$ cat src/rtl/counter_load_scheduler.sv
// Round-robin arbiter that lends one external 8-bit loadable up counter to NREQ requesters,
// loading each winner's start value and pulsing done when the counter reaches its limit.
module counter_load_scheduler #(
    parameter int unsigned NREQ = 4,
    parameter int unsigned IDW  = 2
) (
    input  logic              clk,
    input  logic              rst,
    input  logic [NREQ-1:0]   req,
    input  logic [8*NREQ-1:0] req_start,
    input  logic [8*NREQ-1:0] req_limit,
    input  logic [7:0]        cnt_count,
    output logic              cnt_load,
    output logic [7:0]        cnt_data,
    output logic [NREQ-1:0]   grant,
    output logic [NREQ-1:0]   done,
    output logic              busy,
    output logic [IDW-1:0]    active_id
);

    typedef enum logic [1:0] {StIdle, StLoad, StRun, StDone} state_e;

    localparam logic [IDW:0] NReqW = (IDW+1)'(NREQ);

    state_e          state_q, state_d;
    logic [IDW-1:0]  rr_ptr_q, rr_ptr_d;
    logic [IDW-1:0]  idx_q, idx_d;
    logic [7:0]      limit_q, limit_d;
    logic [NREQ-1:0] grant_q, grant_d;
    logic [NREQ-1:0] done_q, done_d;
    logic            cnt_load_q, cnt_load_d;
    logic [7:0]      cnt_data_q, cnt_data_d;
    logic            busy_q, busy_d;
    logic [IDW-1:0]  active_id_q, active_id_d;

    logic            pick_valid;
    logic [IDW-1:0]  pick_idx;
    logic [7:0]      pick_start;
    logic [7:0]      pick_limit;
    logic [IDW:0]    sum;
    logic [IDW-1:0]  cand;
    logic [IDW-1:0]  nxt_ptr;

    function automatic logic [NREQ-1:0] onehot(input logic [IDW-1:0] i);
        logic [NREQ-1:0] v;
        v    = '0;
        v[i] = 1'b1;
        return v;
    endfunction

    // Scan rr_ptr, rr_ptr+1, ... (mod NREQ) and take the first active request.
    always_comb begin
        pick_valid = 1'b0;
        pick_idx   = '0;
        pick_start = '0;
        pick_limit = '0;
        sum        = '0;
        cand       = '0;
        for (int k = 0; k < NREQ; k++) begin
            sum = {1'b0, rr_ptr_q} + (IDW+1)'(k);
            if (sum >= NReqW) begin
                sum = sum - NReqW;
            end
            cand = sum[IDW-1:0];
            for (int i = 0; i < NREQ; i++) begin
                if (!pick_valid && req[i] && cand == IDW'(i)) begin
                    pick_valid = 1'b1;
                    pick_idx   = cand;
                    pick_start = req_start[8*i +: 8];
                    pick_limit = req_limit[8*i +: 8];
                end
            end
        end
    end

    assign nxt_ptr = (idx_q == IDW'(NREQ - 1)) ? '0 : idx_q + IDW'(1);

    always_comb begin
        state_d     = state_q;
        rr_ptr_d    = rr_ptr_q;
        idx_d       = idx_q;
        limit_d     = limit_q;
        grant_d     = grant_q;
        done_d      = '0;
        cnt_load_d  = 1'b0;
        cnt_data_d  = cnt_data_q;
        busy_d      = busy_q;
        active_id_d = active_id_q;
        unique case (state_q)
            StIdle: begin
                if (pick_valid) begin
                    state_d     = StLoad;
                    idx_d       = pick_idx;
                    limit_d     = pick_limit;
                    grant_d     = onehot(pick_idx);
                    cnt_load_d  = 1'b1;
                    cnt_data_d  = pick_start;
                    busy_d      = 1'b1;
                    active_id_d = pick_idx;
                end
            end
            StLoad: begin
                state_d = StRun;
            end
            StRun: begin
                // A dropped request wins over a same-cycle limit match: no done pulse.
                if (!req[idx_q]) begin
                    state_d     = StIdle;
                    rr_ptr_d    = nxt_ptr;
                    grant_d     = '0;
                    busy_d      = 1'b0;
                    active_id_d = '0;
                end else if (cnt_count == limit_q) begin
                    state_d = StDone;
                    done_d  = grant_q;
                end
            end
            StDone: begin
                state_d     = StIdle;
                rr_ptr_d    = nxt_ptr;
                grant_d     = '0;
                busy_d      = 1'b0;
                active_id_d = '0;
            end
            default: begin
                state_d = StIdle;
            end
        endcase
    end

    always_ff @(posedge clk or negedge rst) begin
        if (!rst) begin
            state_q     <= StIdle;
            rr_ptr_q    <= '0;
            idx_q       <= '0;
            limit_q     <= '0;
            grant_q     <= '0;
            done_q      <= '0;
            cnt_load_q  <= 1'b0;
            cnt_data_q  <= '0;
            busy_q      <= 1'b0;
            active_id_q <= '0;
        end else begin
            state_q     <= state_d;
            rr_ptr_q    <= rr_ptr_d;
            idx_q       <= idx_d;
            limit_q     <= limit_d;
            grant_q     <= grant_d;
            done_q      <= done_d;
            cnt_load_q  <= cnt_load_d;
            cnt_data_q  <= cnt_data_d;
            busy_q      <= busy_d;
            active_id_q <= active_id_d;
        end
    end

    assign cnt_load  = cnt_load_q;
    assign cnt_data  = cnt_data_q;
    assign grant     = grant_q;
    assign done      = done_q;
    assign busy      = busy_q;
    assign active_id = active_id_q;

endmodule

$ cat config.mk
export PLATFORM = asap7
export DESIGN_NAME = counter_load_scheduler
export DESIGN_NICKNAME = d
export VERILOG_FILES = /design/src/rtl/counter_load_scheduler.sv
export SDC_FILE = /design/constraint.sdc
export NUM_CORES = 1
export LEC_CHECK = 0
export BUFFER_PORTS_ARGS = -buffer_cell BUFx2_ASAP7_75t_R
export CORE_ASPECT_RATIO = 2
export CORE_MARGIN = 2
export CORE_UTILIZATION = 45
export CORNER = BC
export CTS_CLUSTER_DIAMETER = 20
export DETAILED_ROUTE_END_ITERATION = 6
export GPL_TIMING_DRIVEN = 0
export PLACE_DENSITY = 0.74
export SLEW_MARGIN = 40
export SYNTH_ARGS = -nofsm -noshare
export SYNTH_HDL_FRONTEND = slang
export SYNTH_SLANG_ARGS = --single-unit
$ cat constraint.sdc
# times in ps, capacitances in fF
create_clock -name clk -period 220 [get_ports clk]
set_clock_uncertainty 15 [all_clocks]
set_input_delay 22 -clock clk [delete_from_list [all_inputs] [get_ports clk]]
set_output_delay 22 -clock clk [all_outputs]
set_load 1 [all_outputs]
# == Yosys cells after proc, flatten, opt, wreduce, memory -nomap -nowiden ==
# Cells that the tools add are included.
# totals
regBits,34
output_inout_bits,20
elab_cells,196
# classes
n_addsub,8
order_cmp,7
n_eq_ne,20
n_mux,93
n_reduce_logical,58
# op_table
operator,count
$mux W8,32
$mux W2,27
$logic_and A1 B1 Y1,32
$eq A2 B2 Y1 const B,11
$mux W1,22
$mux W4,5
$logic_not A1 Y1,15
$pmux W4 S3,1
$eq A2 B1 Y1 const B,5
$logic_not A2 Y1,5
$ge A3 B3 Y1 const B,3
$eq A8 B8 Y1,1
$pmux W2 S4,1
$sub A2 B1 Y2 const B,4
$add A2 B2 Y3 const B,2
$lt A2 B3 Y1 const B,2
$pmux W2 S3,1
$reduce_and A2 Y1,3
$ne A2 B2 Y1 const B,2
$pmux W2 S2,1
$add A2 B1 Y3 const B,1
$ge A2 B3 Y1 const B,1
$ne A3 B3 Y1 const B,1
$pmux W1 S3,1
other kinds (7),7

# == Longest topological paths before layout ==
# Gate-level depths: netlist of the first run.
# depth
depth_word,71
ltp_mapped,8
depth_no_buf,5

# == Worst setup path before layout of the first run ==
# No wires, ideal clock.
# synth_timing
path_kind,register -> register
startpoint,reg rr_ptr_q[1]
endpoint,reg cnt_data_q[6] (netlist: cnt_data[6])
arrival_ps,177.2
required_time_ps,190.3
slack_ps,13.1
path_stages_with_launch,7
synth_period_minus_slack_ps,206.9
path_cell_list,DFFASRHQNx1 -> INVx1 -> AO21x1 -> AOI21x1 -> BUFx2 -> AO222x2 -> OA22x2
# synth_between
elab_chain_len,66
word_cells_on_any_way,110
# synth_lines
item,line_no,source
"start, declared",26,"logic [IDW-1:0] rr_ptr_q, rr_ptr_d;"
"start signal, assigned",145,rr_ptr_q <= rr_ptr_d;
$ge A2 B3 Y1 or $sub A2 B1 Y2 (tied branches),"61, 62",
$mux W2,61,if (sum >= NReqW) begin
$logic_not A2 Y1,66,if (!pick_valid && req[i] && cand == IDW'(i)) begin
$logic_and A1 B1 Y1,66,
$mux W1,66,
$logic_not A1 Y1,66,
$logic_and A1 B1 Y1 (2 in series),66,
$mux W1,66,
(+47 left out),--,
$mux W1,66,
$logic_not A1 Y1,66,
$logic_and A1 B1 Y1 (2 in series),66,
$mux W1,66,
$logic_not A1 Y1,66,
$logic_and A1 B1 Y1 (2 in series),66,
$mux W1,66,
$reduce_and A2 Y1 (no line),--,
"end signal, assigned",151,cnt_data_q <= cnt_data_d;
"end, declared",32,"logic [7:0] cnt_data_q, cnt_data_d;"
# Parallel ways exist; a longest one is shown, timed or not.
# A chain may end at the register's enable or synchronous reset.

# == Worst setup path in the final report of the first run ==
# layout_timing
startpoint,reg limit_q[4]
endpoint,reg state_q[0]
# layout_between
elab_chain_len,3
# layout_lines
item,line_no,source
"start, declared",28,"logic [7:0] limit_q, limit_d;"
"start signal, assigned",147,limit_q <= limit_d;
$eq A8 B8 Y1,113,end else if (cnt_count == limit_q) begin
$ne A3 B3 Y1 (no line),--,
$reduce_and A2 Y1 (no line),--,
"end signal, assigned",133,state_q <= StIdle;
"end signal, assigned",144,state_q <= state_d;
"end, declared",25,"state_e state_q, state_d;"
# Every way passes these cells.

==> results of run 1 <==
[repair_timing]
| item | in CTS | in global routing |
|---|---|---|
| setup endpoints to repair | 10 | 17 |
| pin swaps | 0 | 0 |
| hold buffers | 56 | 2 |
| endpoints found under the hold margin | 51 | 2 |
| setup buffers | 1 | 5 |
| gates resized for setup | 2 | 4 |
[worst max-delay path by stage]
stage	from	to	slack (ps)	cells after the start
global placement	rr_ptr_q[1]$_DFFE_PN0P_	cnt_data[7]$_DFFE_PN0P_	-7	6
floorplan	rr_ptr_q[1]$_DFFE_PN0P_	cnt_data[6]$_DFFE_PN0P_	13	6
global route	limit_q[4]$_DFFE_PN0P_	state_q[0]$_DFFE_PN0P_	0.3	5
finish	limit_q[4]$_DFFE_PN0P_	state_q[0]$_DFFE_PN0P_	4	5
CTS	rr_ptr_q[0]$_DFFE_PN0P_	limit_q[7]$_DFFE_PN0P_	0.8	7
detailed placement	rr_ptr_q[1]$_DFFE_PN0P_	cnt_data[7]$_DFFE_PN0P_	-8	6
[worst max-delay path, cell delays in order (launching register included)]
cell and delay [ps]:
DFFASRHQNx1 48, XNOR2x2 28, OR4x1 27, OR4x1 29
OR4x2 43, NAND2x2 12
[power breakdown]
group / total, mW / internal (mW) / switching (mW)
Sequential: 0.443 / 0.375 / 0.0679
Combinational: 1.00 / 0.550 / 0.451
Clock: 0.194 / 0.108 / 0.0856
Total: 1.64 / 1.03 / 0.604
[layout by cell type, fill, tap and decap left out, drive strengths merged, types with 2 or more instances in the layout]
cell type and instances:
AND2 3, OA22 8, AND5 2, DFFASRHQN 34, OR3 5, OR5 2, AO222 14, NOR2 9
TIEHI 34, AND4 3, OA211 6, OA21 14, AO32 6, NAND2 19, OR4 3, AOI21 2
INV 35, BUF 182, AO221 4, XNOR2 9, AO21 27, AND3 4, OAI21 5
[cells in the mapped netlist (4+ instances only)]
master       number  area share, %
AO21x1           27            7.1
OA21x2           14            4.3
INVx1            32            4.2
XNOR2x2           9            4.4
DFFASRHQNx1      34             39
BUFx2             7            1.5
OR3x1             4            1.1
AO32x1            6            2.1
OA22x2            8            3.5
OAI21x1           5            1.8
OA211x2           6            2.1
NOR2x1            9            2.4
BUFx6f            6            2.6
AND3x1            4            1.1
NAND2x1          18            4.8
AO222x2          14            7.4
[through the flow]
| step | hold slack [ps] | area (um2) | util [%] | TNS, ps |
|---|---|---|---|---|
| after global placement | 23.3 | 43.9 | 61.7 | -56.3 |
| after detailed placement | 24.3 | 43.9 | 61.7 | -59.8 |
| after global routing | 2.73 | 49.9 | 70.0 | 0 |
| final | 4.60 | 49.9 | 70.0 | 0 |
| after floorplan | -9.90 | 34.5 | - | 0 |
| after CTS | 0.474 | 49.1 | 69.0 | 0 |
[cell type report]
| cell class | instances | area (um2) | area share [%] |
|---|---|---|---|
| plain buffers | 17 | 1.95 | 3.92 |
| clock buffers | 7 | 0.919 | 1.84 |
| clock inverters | 1 | 0.0875 | 0.175 |
| inverters | 34 | 1.56 | 3.13 |
| multi-input cells | 148 | 16.8 | 33.7 |
| flip-flops and latches | 34 | 12.9 | 25.8 |
| well taps | 88 | 2.57 | 5.14 |
| tie cells | 34 | 1.49 | 2.98 |
| repair buffers | 158 | 11.6 | 23.3 |
[state kept, by name, indices dropped and copies added, names as in the netlist]
register and flops:
grant 4, idx_q 2, state_q 2, rr_ptr_q 2, busy 1, cnt_data 8
active_id 2, limit_q 8, done 4, cnt_load 1
[routing by layer]
metal,vias up,GRT usage (%),part of all wire [%]
M2,1698,12.4,28
M5,2,4.80,9.6
M1,1210,-,-
M3,232,17.9,54
M7,-,0,0
M4,73,2.37,8.6
M6,2,0,0
[cells by family after synthesis]
| logic type | count (synthesis) |
|---|---|
| AO/OA/AOI/OAI | 88 |
| AND/OR/NAND/NOR | 51 |
| buffers and inverters | 51 |
| flip-flops | 34 |
| XOR/XNOR | 9 |
| other | 1 |
==> impl_metrics.prom, run 1 <==
# TYPE chip_impl_metric gauge
chip_impl_metric{name="wl_per_cell",unit="um"} 2.03
chip_impl_metric{name="grt_first_pass_wirelength",unit="um"} 1580
chip_impl_metric{name="layout-drive-gt1-share",unit="%"} 57.5
chip_impl_info{name="cts_tree",value="done"} 1
chip_impl_metric{name="vias_in_the_first_global_route",unit=""} 3060
chip_impl_metric{name="pwr_density_cell",unit="mW/mm2"} 32800
chip_impl_metric{name="critical_path_peak_fanout",unit=""} 5
chip_impl_metric{name="yosys.cell_types.count",unit=""} 36
chip_impl_metric{name="m3_length",unit="um"} 569
chip_impl_metric{name="max_cap_violations",unit=""} 0
chip_impl_metric{name="post_synth_fa_ha_maj_area_fraction",unit="%"} 0
chip_impl_metric{name="cts-root-to-sink-buffers",unit=""} 2
chip_impl_info{name="hp-start",value="req_limit[17]"} 1
chip_impl_metric{name="via_count",unit=""} 3217
chip_impl_metric{name="grt.overflow.total",unit=""} 0
chip_impl_metric{name="gp_congestion",unit=""} 0.554
chip_impl_metric{name="pre_cts_ws",unit="ps"} -7.73
chip_impl_metric{name="fp.dieArea",unit="um2"} 162
chip_impl_metric{name="fp.dieW",unit="um"} 10.1
chip_impl_metric{name="num_clock_sinks",unit=""} 34
chip_impl_metric{name="fp.dieH",unit="um"} 16.1
chip_impl_metric{name="insertedDiodeCount",unit=""} 0
chip_impl_info{name="prevailing_post_synth_register_cell",value="DFFASRHQNx1"} 1
chip_impl_metric{name="wire_length_the_detailed_router_placed_on_m2",unit="um"} 295
chip_impl_metric{name="synthesis.instances",unit=""} 234
chip_impl_metric{name="final.fill_count",unit=""} 402
chip_impl_info{name="clock-root-buffer",value="BUFx4"} 1
chip_impl_metric{name="grtUsageTotal",unit="%"} 7.79
chip_impl_info{name="worstHoldEndpoint",value="limit_q[1]$_DFFE_PN0P_"} 1
chip_impl_metric{name="power",unit="mW"} 1.64
chip_impl_metric{name="row_count",unit=""} 44
chip_impl_info{name="grt_setup_unrepaired",value="no"} 1
chip_impl_metric{name="dp_cells",unit=""} 449
chip_impl_metric{name="cts_buffers",unit=""} 5
chip_impl_info{name="hold_class",value="primary input to flip-flop"} 1
chip_impl_info{name="worst_r2r_end",value="state_q[0]$_DFFE_PN0P_"} 1
chip_impl_metric{name="drc_errors",unit=""} 0
chip_impl_metric{name="complex_gate_fraction_of_the_synthesized_area",unit="%"} 32.0
chip_impl_metric{name="yosysSeqAreaShare",unit="%"} 39.0
chip_impl_metric{name="final_worst_setup_slack",unit="ps"} 4.05
chip_impl_metric{name="design.core.area",unit="um2"} 71.2
chip_impl_metric{name="min_delay_path_depth",unit=""} 4
chip_impl_metric{name="total_leakage_power",unit="nW"} 24.8
chip_impl_metric{name="clk-insertion-delay-late",unit="ps"} 42
chip_impl_metric{name="dp_hpwl",unit="um"} 787
chip_impl_metric{name="layout-area-overhead-vs-synth",unit="%"} 50.8
chip_impl_metric{name="design.portCount",unit=""} 98
chip_impl_metric{name="dr.first_iter.drc_count",unit=""} 86
chip_impl_metric{name="detail_route.wirelength",unit="um"} 1060
chip_impl_metric{name="synth_simple_gate_area_share",unit="%"} 14.4
chip_impl_metric{name="final.period_utilization",unit="%"} 98.2
chip_impl_metric{name="report.final.hold_viol_count",unit=""} 0
chip_impl_info{name="regToRegStartpoint",value="limit_q[4]$_DFFE_PN0P_"} 1
chip_impl_metric{name="num-nets-final",unit=""} 510
chip_impl_metric{name="syn-cell-area",unit="um2"} 33.1
chip_impl_metric{name="drt_pass1_iterations",unit=""} 2
chip_impl_metric{name="drt.antenna.violating_nets",unit=""} 0
chip_impl_metric{name="synth_seq_cells",unit=""} 34
chip_impl_metric{name="pin_count_of_the_biggest_net_entering_global_routing",unit=""} 28
chip_impl_metric{name="floorplan.initialDensity",unit="%"} 46.5
chip_impl_metric{name="tightest_slew",unit="ps"} 92.9
chip_impl_metric{name="syn_avg_cell_area",unit="um2"} 0.141
chip_impl_metric{name="buffers_added_on_ports",unit=""} 94
chip_impl_metric{name="max_freq",unit="MHz"} 4630
chip_impl_metric{name="path_clk_slew",unit="ps"} 16
chip_impl_metric{name="yosys_warnings",unit=""} 1
chip_impl_metric{name="reg2reg_depth",unit=""} 5
chip_impl_metric{name="vdd_drop_max",unit="uV"} 7000
chip_impl_info{name="run_status",value="finished, final reports clean"} 1
chip_impl_info{name="synth_comb_area_leader",value="compound AO/OA/AOI/OAI gates"} 1
chip_impl_metric{name="min_period",unit="ps"} 216
chip_impl_metric{name="cp_data_arrival_time",unit="ps"} 230
chip_impl_metric{name="post_drt_via_cell_ratio",unit=""} 6.17
chip_impl_metric{name="reg2reg_slack",unit="ps"} 4
chip_impl_info{name="critical_path_class",value="flip-flop to flip-flop"} 1
chip_impl_info{name="timing.critical_path.from_type",value="flip-flop"} 1
chip_impl_metric{name="finalMaxSlewViolations",unit=""} 0
chip_impl_metric{name="synth_xor_xnor_area_share",unit="%"} 4.36
chip_impl_metric{name="critical_path_required",unit="ps"} 234
chip_impl_metric{name="slew-limit-headroom",unit="%"} 71.0
chip_impl_metric{name="m4WireLength",unit="um"} 91
chip_impl_metric{name="cts_htree_levels",unit=""} 2
chip_impl_metric{name="synth_async_sr_flop_share",unit="%"} 100
chip_impl_info{name="endpoint_kind",value="flip-flop"} 1
chip_impl_metric{name="finish.cell_count_without_fillers",unit=""} 521
chip_impl_metric{name="final-setup-viol-count",unit=""} 0
No activity file was read; power rests on OpenSTA's default activity.
==> run 2, diff against run 1 <==
--- a/config.mk
+++ b/config.mk
@@ -6,6 +6,7 @@
 export NUM_CORES = 1
 export LEC_CHECK = 0
 export BUFFER_PORTS_ARGS = -buffer_cell BUFx2_ASAP7_75t_R
+export CAP_MARGIN = 20
 export CORE_ASPECT_RATIO = 2
 export CORE_MARGIN = 2
 export CORE_UTILIZATION = 45
@@ -14,7 +15,7 @@
 export DETAILED_ROUTE_END_ITERATION = 6
 export GPL_TIMING_DRIVEN = 0
 export PLACE_DENSITY = 0.74
-export SLEW_MARGIN = 40
+export SLEW_MARGIN = 10
 export SYNTH_ARGS = -nofsm -noshare
 export SYNTH_HDL_FRONTEND = slang
 export SYNTH_SLANG_ARGS = --single-unit
==> constraint.sdc (replaced) <==
# times in ps, capacitances in fF
create_clock -name clk -period 270 [get_ports clk]
set_clock_uncertainty 15 [all_clocks]
set_input_delay 27 -clock clk [delete_from_list [all_inputs] [get_ports clk]]
set_output_delay 27 -clock clk [all_outputs]
set_load 1 [all_outputs]
==> run 2 against run 1 <==
Global-route usage decreased by 0.57 points; clock-buffer cell count unchanged; clock power decreased by 19%; sequential power decreased by 18%; cell count decreased by 8.4%; largest power group unchanged; register-to-register slack improved by 35 ps; combinational power decreased by 25%; critical endpoint is now cnt_data[6]$_DFFE_PN0P_; maximum frequency decreased by 6.6%; setup slack improved by 35 ps; non-clock buffer count decreased by 44; critical path depth increased by 1; routed wire length decreased by 7.8%.
==> impl_metrics.prom, run 2 (synthesized netlist as in run 1, its figures left out) <==
# TYPE chip_impl_metric gauge
chip_impl_metric{name="row_count",unit=""} 44
chip_impl_metric{name="final.period_utilization",unit="%"} 85.7
chip_impl_metric{name="dp_hpwl",unit="um"} 787
chip_impl_metric{name="buffers_added_on_ports",unit=""} 94
chip_impl_metric{name="fp.dieH",unit="um"} 16.1
chip_impl_info{name="worst_path_dominant_cell_family",value="compound AO/OA/AOI/OAI gates"} 1
chip_impl_metric{name="pin_count_of_the_biggest_net_entering_global_routing",unit=""} 35
chip_impl_metric{name="grt.overflow.total",unit=""} 0
chip_impl_metric{name="dr.first_iter.drc_count",unit=""} 81
chip_impl_metric{name="clk-insertion-delay-late",unit="ps"} 42
chip_impl_metric{name="final_worst_setup_slack",unit="ps"} 38.7
chip_impl_metric{name="insertedDiodeCount",unit=""} 0
chip_impl_info{name="clock-root-buffer",value="BUFx4"} 1
chip_impl_metric{name="post_drt_via_cell_ratio",unit=""} 6.20
chip_impl_metric{name="critical_path_required",unit="ps"} 283
chip_impl_info{name="regToRegStartpoint",value="rr_ptr_q[1]$_DFFE_PN0P_"} 1
chip_impl_metric{name="grt_first_pass_wirelength",unit="um"} 1470
chip_impl_metric{name="finish.instance_area",unit="um2"} 46.4
chip_impl_metric{name="floorplan.initialDensity",unit="%"} 46.5
chip_impl_metric{name="critical-path-max-stage-delay",unit="ps"} 54
chip_impl_metric{name="num-nets-final",unit=""} 466
chip_impl_info{name="timing.critical_path.from_type",value="flip-flop"} 1
chip_impl_info{name="layout_common_cells",value="BUFx2, DFFASRHQNx1, TIEHIx1"} 1
chip_impl_metric{name="max_freq",unit="MHz"} 4320
chip_impl_metric{name="drc_errors",unit=""} 0
chip_impl_metric{name="layout-area-overhead-vs-synth",unit="%"} 40.3
chip_impl_metric{name="critical_path_peak_fanout",unit=""} 10
chip_impl_info{name="hold_class",value="primary input to async pin"} 1
chip_impl_metric{name="dpl-instance-area",unit="um2"} 43.9
chip_impl_metric{name="vias_in_the_first_global_route",unit=""} 2824
chip_impl_metric{name="pre_cts_ws",unit="ps"} 42.3
chip_impl_metric{name="totalNegativeSetupSlack",unit="ps"} 0
chip_impl_metric{name="num_clock_sinks",unit=""} 34
chip_impl_info{name="crit_chain",value="INVx1, AO21x1, AOI21x1, BUFx2, AO222x2, OA22x2"} 1
chip_impl_metric{name="report.final.hold_viol_count",unit=""} 0
chip_impl_metric{name="fp.dieArea",unit="um2"} 162
chip_impl_metric{name="wl_per_cell",unit="um"} 2.05
chip_impl_metric{name="final.hold.worst_slack",unit="ps"} 0.0354
chip_impl_metric{name="cp.depth",unit=""} 6
chip_impl_metric{name="design.core.area",unit="um2"} 71.2
chip_impl_metric{name="grtUsageTotal",unit="%"} 7.22
chip_impl_metric{name="reg2reg_slack",unit="ps"} 39
chip_impl_info{name="critical_path_class",value="flip-flop to flip-flop"} 1
chip_impl_metric{name="m3_length",unit="um"} 510
chip_impl_metric{name="reg2reg_depth",unit=""} 6
chip_impl_metric{name="finalMaxSlewViolations",unit=""} 0
chip_impl_metric{name="fp.dieW",unit="um"} 10.1
chip_impl_metric{name="layout-drive-gt1-share",unit="%"} 52.4
chip_impl_info{name="timing.critical_path.to",value="cnt_data[6]$_DFFE_PN0P_"} 1
chip_impl_metric{name="total_leakage_power",unit="nW"} 22.4
chip_impl_metric{name="pwr_density_cell",unit="mW/mm2"} 27300
chip_impl_info{name="cts_tree",value="done"} 1
chip_impl_metric{name="worst-path-buf-inv",unit=""} 2
chip_impl_metric{name="cts_buffers",unit=""} 5
chip_impl_metric{name="gp_congestion",unit=""} 0.554
chip_impl_metric{name="via_count",unit=""} 2956
chip_impl_info{name="launch_point_of_the_worst_path",value="rr_ptr_q[1]$_DFFE_PN0P_"} 1
chip_impl_metric{name="vdd_drop_max",unit="uV"} 5570
chip_impl_metric{name="max_cap_violations",unit=""} 0
chip_impl_info{name="grt_setup_unrepaired",value="no"} 1
chip_impl_metric{name="design.portCount",unit=""} 98
chip_impl_metric{name="drt_pass1_iterations",unit=""} 4
chip_impl_metric{name="cp_data_arrival_time",unit="ps"} 244
chip_impl_metric{name="min_period",unit="ps"} 231
chip_impl_metric{name="m4WireLength",unit="um"} 97
chip_impl_metric{name="drt.antenna.violating_nets",unit=""} 0
chip_impl_metric{name="cts_htree_levels",unit=""} 2
chip_impl_metric{name="slew-limit-headroom",unit="%"} 63.2
chip_impl_metric{name="postCtsSetupBuffers",unit=""} 0
chip_impl_metric{name="detail_route.wirelength",unit="um"} 976
chip_impl_info{name="mostFrequentLayoutCell",value="BUFx2"} 1
chip_impl_info{name="critical-path-slowest-cell",value="DFFASRHQNx1"} 1
chip_impl_metric{name="wire_length_the_detailed_router_placed_on_m2",unit="um"} 278
chip_impl_metric{name="tightest_slew",unit="ps"} 118
chip_impl_metric{name="final.fill_count",unit=""} 438
chip_impl_metric{name="final-setup-viol-count",unit=""} 0
chip_impl_metric{name="cts-root-to-sink-buffers",unit=""} 2
chip_impl_info{name="worst_r2r_end",value="cnt_data[6]$_DFFE_PN0P_"} 1
chip_impl_metric{name="path_clk_slew",unit="ps"} 17
chip_impl_info{name="run_status",value="finished, final reports clean"} 1
chip_impl_info{name="endpoint_kind",value="flip-flop"} 1
run 2: cell count changes in the layout (fill, tap and decap cells not counted), sizes merged:
cell  delta
BUF     -44
run 2: final cells by class:
cell class | count | area (um2) | area share, %
buffer | 17 | 1.79 | 3.86
timing repair buffer | 114 | 8.31 | 17.9
inverter | 34 | 1.55 | 3.33
clock buffer | 7 | 0.919 | 1.98
multi-input combinational | 148 | 16.8 | 36.2
sequential | 34 | 12.9 | 27.8
clock inverter | 1 | 0.0875 | 0.189
tie | 34 | 1.49 | 3.20
tap | 88 | 2.57 | 5.53
run 2: worst register-to-register path: cells and delay by family (launching register included):
family,cells,stage delay [ps]
AO/OA/AOI/OAI,4,89
buffers and inverters,2,60
flip-flops,1,54
run 2: through the flow:
step	total power, mW	instances	util [%]
after CTS	1.27	474	64.9
after global routing	1.31	477	65.2
after floorplan	0.957	267	-
after global placement	1.10	449	61.7
final	1.27	477	65.2
after detailed placement	1.11	449	61.7
run 2: report_power, final:
| group | leakage, nW | internal (mW) | total (mW) | switching [mW] |
|---|---|---|---|---|
| Sequential | 3.92 | 0.306 | 0.362 | 0.0563 |
| Combinational | 17.7 | 0.399 | 0.747 | 0.348 |
| Clock | 0.826 | 0.0880 | 0.158 | 0.0701 |
| Total | 22.4 | 0.793 | 1.27 | 0.474 |
run 2: per-layer routing:
| metal | track usage [%] | up-vias | part of all wire (%) |
|---|---|---|---|
| M1 | - | 1122 | - |
| M2 | 12.2 | 1557 | 28 |
| M3 | 16.1 | 212 | 52 |
| M4 | 2.30 | 65 | 9.9 |
| M5 | 4.23 | 0 | 9.2 |
| M6 | 0 | 0 | 0 |
| M7 | 0 | - | 0 |
run 2: how the worst min path moves through the flow:
stage / startpoint / end / slack (ps)
6_report: rst / limit_q[4]$_DFFE_PN0P_ / 0.04
5_1_grt: req_limit[12] / limit_q[4]$_DFFE_PN0P_ / 0.09
4_1_cts: req_limit[11] / limit_q[3]$_DFFE_PN0P_ / 0.2
3_5_place_dp: busy$_DFFE_PN0P_ / busy$_DFFE_PN0P_ / 24
3_3_place_gp: busy$_DFFE_PN0P_ / busy$_DFFE_PN0P_ / 23
2_1_floorplan: rst / active_id[0]$_DFFE_PN0P_ / -5
run 2: repair_timing:
| item | in CTS | in global routing |
|---|---|---|
| gates resized for setup | 0 | 0 |
| endpoints found under the hold margin | 49 | 3 |
| hold buffers | 17 | 3 |
==> run 3, diff against run 2 <==
--- a/config.mk
+++ b/config.mk
@@ -5,6 +5,7 @@
 export SDC_FILE = /design/constraint.sdc
 export NUM_CORES = 1
 export LEC_CHECK = 0
+export ABC_AREA = 1
 export BUFFER_PORTS_ARGS = -buffer_cell BUFx2_ASAP7_75t_R
 export CAP_MARGIN = 20
 export CORE_ASPECT_RATIO = 2
@@ -14,7 +15,7 @@
 export CTS_CLUSTER_DIAMETER = 20
 export DETAILED_ROUTE_END_ITERATION = 6
 export GPL_TIMING_DRIVEN = 0
-export PLACE_DENSITY = 0.74
+export PLACE_DENSITY = 0.71
 export SLEW_MARGIN = 10
 export SYNTH_ARGS = -nofsm -noshare
 export SYNTH_HDL_FRONTEND = slang
==> run 3 against run 2 <==
The run now ends with setup timing unresolved; clock-buffer cell count down 2; hold slack better by 0.42 ps; via count up 37%; sequential share of layout area decreased by 9.4 points; first-iteration DRC count fell by 43%; global-route usage increased by 1.2 points; combinational power grew 140%.
==> impl_metrics.prom, run 3 <==
# TYPE chip_impl_metric gauge
chip_impl_metric{name="syn-cell-area",unit="um2"} 43.6
chip_impl_metric{name="final.period_utilization",unit="%"} 109
chip_impl_metric{name="final_worst_setup_slack",unit="ps"} -23.7
chip_impl_metric{name="critical_path_peak_fanout",unit=""} 7
chip_impl_metric{name="critical-path-max-stage-delay",unit="ps"} 45
chip_impl_info{name="critical-path-slowest-cell",value="DFFASRHQNx1"} 1
chip_impl_metric{name="synth_async_sr_flop_share",unit="%"} 100
chip_impl_metric{name="yosys.cell_types.count",unit=""} 34
chip_impl_metric{name="totalNegativeSetupSlack",unit="ps"} -515
chip_impl_metric{name="floorplan.initialDensity",unit="%"} 47.0
chip_impl_metric{name="finalMaxSlewViolations",unit=""} 0
chip_impl_info{name="post-synth-top-count-cell",value="NAND2x1"} 1
chip_impl_metric{name="finish.instance_area",unit="um2"} 70.1
chip_impl_info{name="layout_common_cells",value="BUFx2, NAND2x1, AOI21x1"} 1
chip_impl_metric{name="dr.first_iter.drc_count",unit=""} 46
chip_impl_info{name="clock-root-buffer",value="BUFx4"} 1
chip_impl_metric{name="final.fill_count",unit=""} 455
chip_impl_metric{name="drt_pass1_iterations",unit=""} 2
chip_impl_metric{name="drt.antenna.violating_nets",unit=""} 0
chip_impl_metric{name="max_cap_violations",unit=""} 0
chip_impl_info{name="cts_tree",value="done"} 1
chip_impl_metric{name="fp.dieArea",unit="um2"} 196
chip_impl_metric{name="utilization",unit="%"} 75.7
chip_impl_metric{name="cts-root-to-sink-buffers",unit=""} 2
chip_impl_metric{name="tightest_slew",unit="ps"} 121
chip_impl_metric{name="synth_seq_cells",unit=""} 34
chip_impl_metric{name="num_clock_sinks",unit=""} 34
chip_impl_info{name="timing.critical_path.from_type",value="flip-flop"} 1
chip_impl_metric{name="cts_buffers",unit=""} 5
chip_impl_metric{name="grt.overflow.total",unit=""} 0
chip_impl_info{name="run_status",value="complete, but fails checks"} 1
chip_impl_metric{name="final-setup-viol-count",unit=""} 26
chip_impl_metric{name="layout-drive-gt1-share",unit="%"} 52.9
chip_impl_metric{name="critical_path_required",unit="ps"} 284
chip_impl_metric{name="row_count",unit=""} 50
chip_impl_metric{name="pin_count_of_the_biggest_net_entering_global_routing",unit=""} 33
chip_impl_metric{name="num-nets-final",unit=""} 699
chip_impl_info{name="critical_path_class",value="flip-flop to flip-flop"} 1
chip_impl_metric{name="cp_data_arrival_time",unit="ps"} 308
chip_impl_info{name="mostFrequentLayoutCell",value="BUFx2"} 1
chip_impl_metric{name="yosysSeqAreaShare",unit="%"} 29.6
chip_impl_info{name="post_synth_main_area_contributors",value="DFFASRHQNx1, AOI21x1, NAND2x1, OAI21x1, INVx1"} 1
chip_impl_metric{name="pwr_density_cell",unit="mW/mm2"} 32600
chip_impl_metric{name="synthesis.instances",unit=""} 341
chip_impl_metric{name="grtUsageTotal",unit="%"} 8.44
chip_impl_info{name="hold_class",value="primary input to flip-flop"} 1
chip_impl_info{name="endpoint_kind",value="flip-flop"} 1
chip_impl_metric{name="worst-path-buf-inv",unit=""} 4
chip_impl_info{name="grt_setup_unrepaired",value="yes"} 1
chip_impl_metric{name="cts_htree_levels",unit=""} 2
chip_impl_metric{name="min_period",unit="ps"} 294
chip_impl_metric{name="vias_in_the_first_global_route",unit=""} 4173
chip_impl_metric{name="synth_top_area_share",unit="%"} 29.6
chip_impl_metric{name="path_clk_slew",unit="ps"} 18
chip_impl_info{name="synth_largest_area_cell",value="DFFASRHQNx1"} 1
chip_impl_metric{name="grt_first_pass_wirelength",unit="um"} 2130
chip_impl_metric{name="vdd_drop_max",unit="uV"} 7190
chip_impl_info{name="prevailing_post_synth_register_cell",value="DFFASRHQNx1"} 1
chip_impl_metric{name="total_leakage_power",unit="nW"} 41.8
chip_impl_metric{name="post_drt_via_cell_ratio",unit=""} 5.63
chip_impl_metric{name="dp_hpwl",unit="um"} 960
chip_impl_info{name="crit_chain",value="BUFx6f, NOR2x2, NAND2x2, NAND2x2, NOR2x2, NAND3x2, NOR3x2, NAND3x2, NOR3x2, AOI21x1, BUFx6f, INVx6, BUFx12f, AND2x4, AOI21x1"} 1
chip_impl_metric{name="reg2reg_slack",unit="ps"} -24
chip_impl_info{name="ranking_of_synthesized_cells_by_instance_count",value="NAND2x1, AOI21x1, INVx1, DFFASRHQNx1, OAI21x1"} 1
chip_impl_metric{name="fp.dieW",unit="um"} 11.0
chip_impl_metric{name="wl_per_cell",unit="um"} 1.85
chip_impl_metric{name="yosys_warnings",unit=""} 1
chip_impl_info{name="worst_path_dominant_cell_family",value="simple AND/OR/NAND/NOR gates"} 1
chip_impl_metric{name="dpl-instance-area",unit="um2"} 55.0
chip_impl_metric{name="insertedDiodeCount",unit=""} 0
chip_impl_metric{name="layout-area-overhead-vs-synth",unit="%"} 61.0
chip_impl_metric{name="design.core.area",unit="um2"} 92.6
chip_impl_metric{name="syn_avg_cell_area",unit="um2"} 0.128
chip_impl_info{name="violations",value="setup timing"} 1
chip_impl_metric{name="drc_errors",unit=""} 0
chip_impl_metric{name="buffers_added_on_ports",unit=""} 94
chip_impl_metric{name="max_freq",unit="MHz"} 3400
chip_impl_metric{name="report.final.hold_viol_count",unit=""} 0
chip_impl_metric{name="via_count",unit=""} 4064
chip_impl_metric{name="slew-limit-headroom",unit="%"} 62.1
chip_impl_metric{name="detail_route.wirelength",unit="um"} 1340
chip_impl_metric{name="clk-insertion-delay-late",unit="ps"} 42
chip_impl_metric{name="fp.dieH",unit="um"} 17.9
chip_impl_metric{name="gp_congestion",unit=""} 0.581
chip_impl_metric{name="design.portCount",unit=""} 98
-- run 3: what timing repair did --
| item | 4_1_cts | 5_1_grt |
|---|---|---|
| endpoints found under the setup margin | 27 | 27 |
| hold buffers | 90 | 0 |
| cloned | 6 | 0 |
| setup buffers | 47 | 4 |
| endpoints found under the hold margin | 50 | 0 |
| gates resized for setup | 50 | 5 |
| pin swaps | 27 | 16 |
-- run 3: worst paths after layout --
| path | start | end | cells past startpoint |
|---|---|---|---|
| max | rr_ptr_q[0]$_DFFE_PN0P_ | limit_q[6]$_DFFE_PN0P_ | 15 |
| min | req_start[13] | cnt_data[5]$_DFFE_PN0P_ | 5 |
| max in group asynchronous | rst | cnt_data[1]$_DFFE_PN0P_ | 4 |
| max reg2reg | rr_ptr_q[0]$_DFFE_PN0P_ | limit_q[6]$_DFFE_PN0P_ | 15 |
| min in group asynchronous | rst | cnt_data[3]$_DFFE_PN0P_ | 3 |
| min reg2reg | active_id[0]$_DFFE_PN0P_ | active_id[0]$_DFFE_PN0P_ | 1 |
-- run 3: layout make-up --
class	instances	area (um2)	area share [%]
repair buffers	240	19.6	27.9
multi-input cells	241	27.8	39.6
tie cells	34	1.49	2.12
well taps	100	2.92	4.16
clock buffers	5	0.510	0.728
plain buffers	14	2.22	3.16
flip-flops and latches	34	12.9	18.4
inverters	51	2.51	3.58
clock inverters	3	0.248	0.353
-- run 3: kinds of logic (layout without fill, tap and decap cells) --
kind of cell	after synthesis	after routing	synth area share [%]
compound gates	96	96	24.8
simple gates	136	136	32.9
buf+inv	65	313	9.27
xor+xnor	9	9	3.31
other cells	1	34	0.100
flops	34	34	29.6
-- run 3: worst register-to-register path, delay by kind of cell (launching register included) --
family / cells / stage delay [ps]
simple gates: 9 / 138
buf+inv: 4 / 61
flops: 1 / 45
compound gates: 2 / 22
-- run 3: power breakdown --
part	leakage [nW]	switching (mW)	total [mW]	internal [mW]
Combinational	37.3	0.942	1.81	0.870
Clock	0.560	0.0725	0.123	0.0509
Sequential	3.89	0.0449	0.348	0.303
Total	41.8	1.06	2.28	1.22
-- run 3: through the flow --
step	std cells	total power, mW	hold WS, ps	setup WS, ps
2_1_floorplan	374	1.49	-4.90	-36.5
3_3_place_gp	568	1.67	23.0	-58.1
3_5_place_dp	568	1.68	23.6	-60.7
4_1_cts	718	2.23	0.0158	-23.7
5_1_grt	722	2.36	1.12	-33.9
6_report	722	2.28	0.457	-23.7
-- run 3: per-layer routing --
layer | GRT usage [%] | up-vias | wire length [um]
M1 | - | 1602 | -
M2 | 14.0 | 2163 | 391
M3 | 20.9 | 237 | 790
M4 | 1.72 | 62 | 81
M5 | 3.69 | 0 | 76
M6 | 0 | 0 | 0
M7 | 0 | - | 0
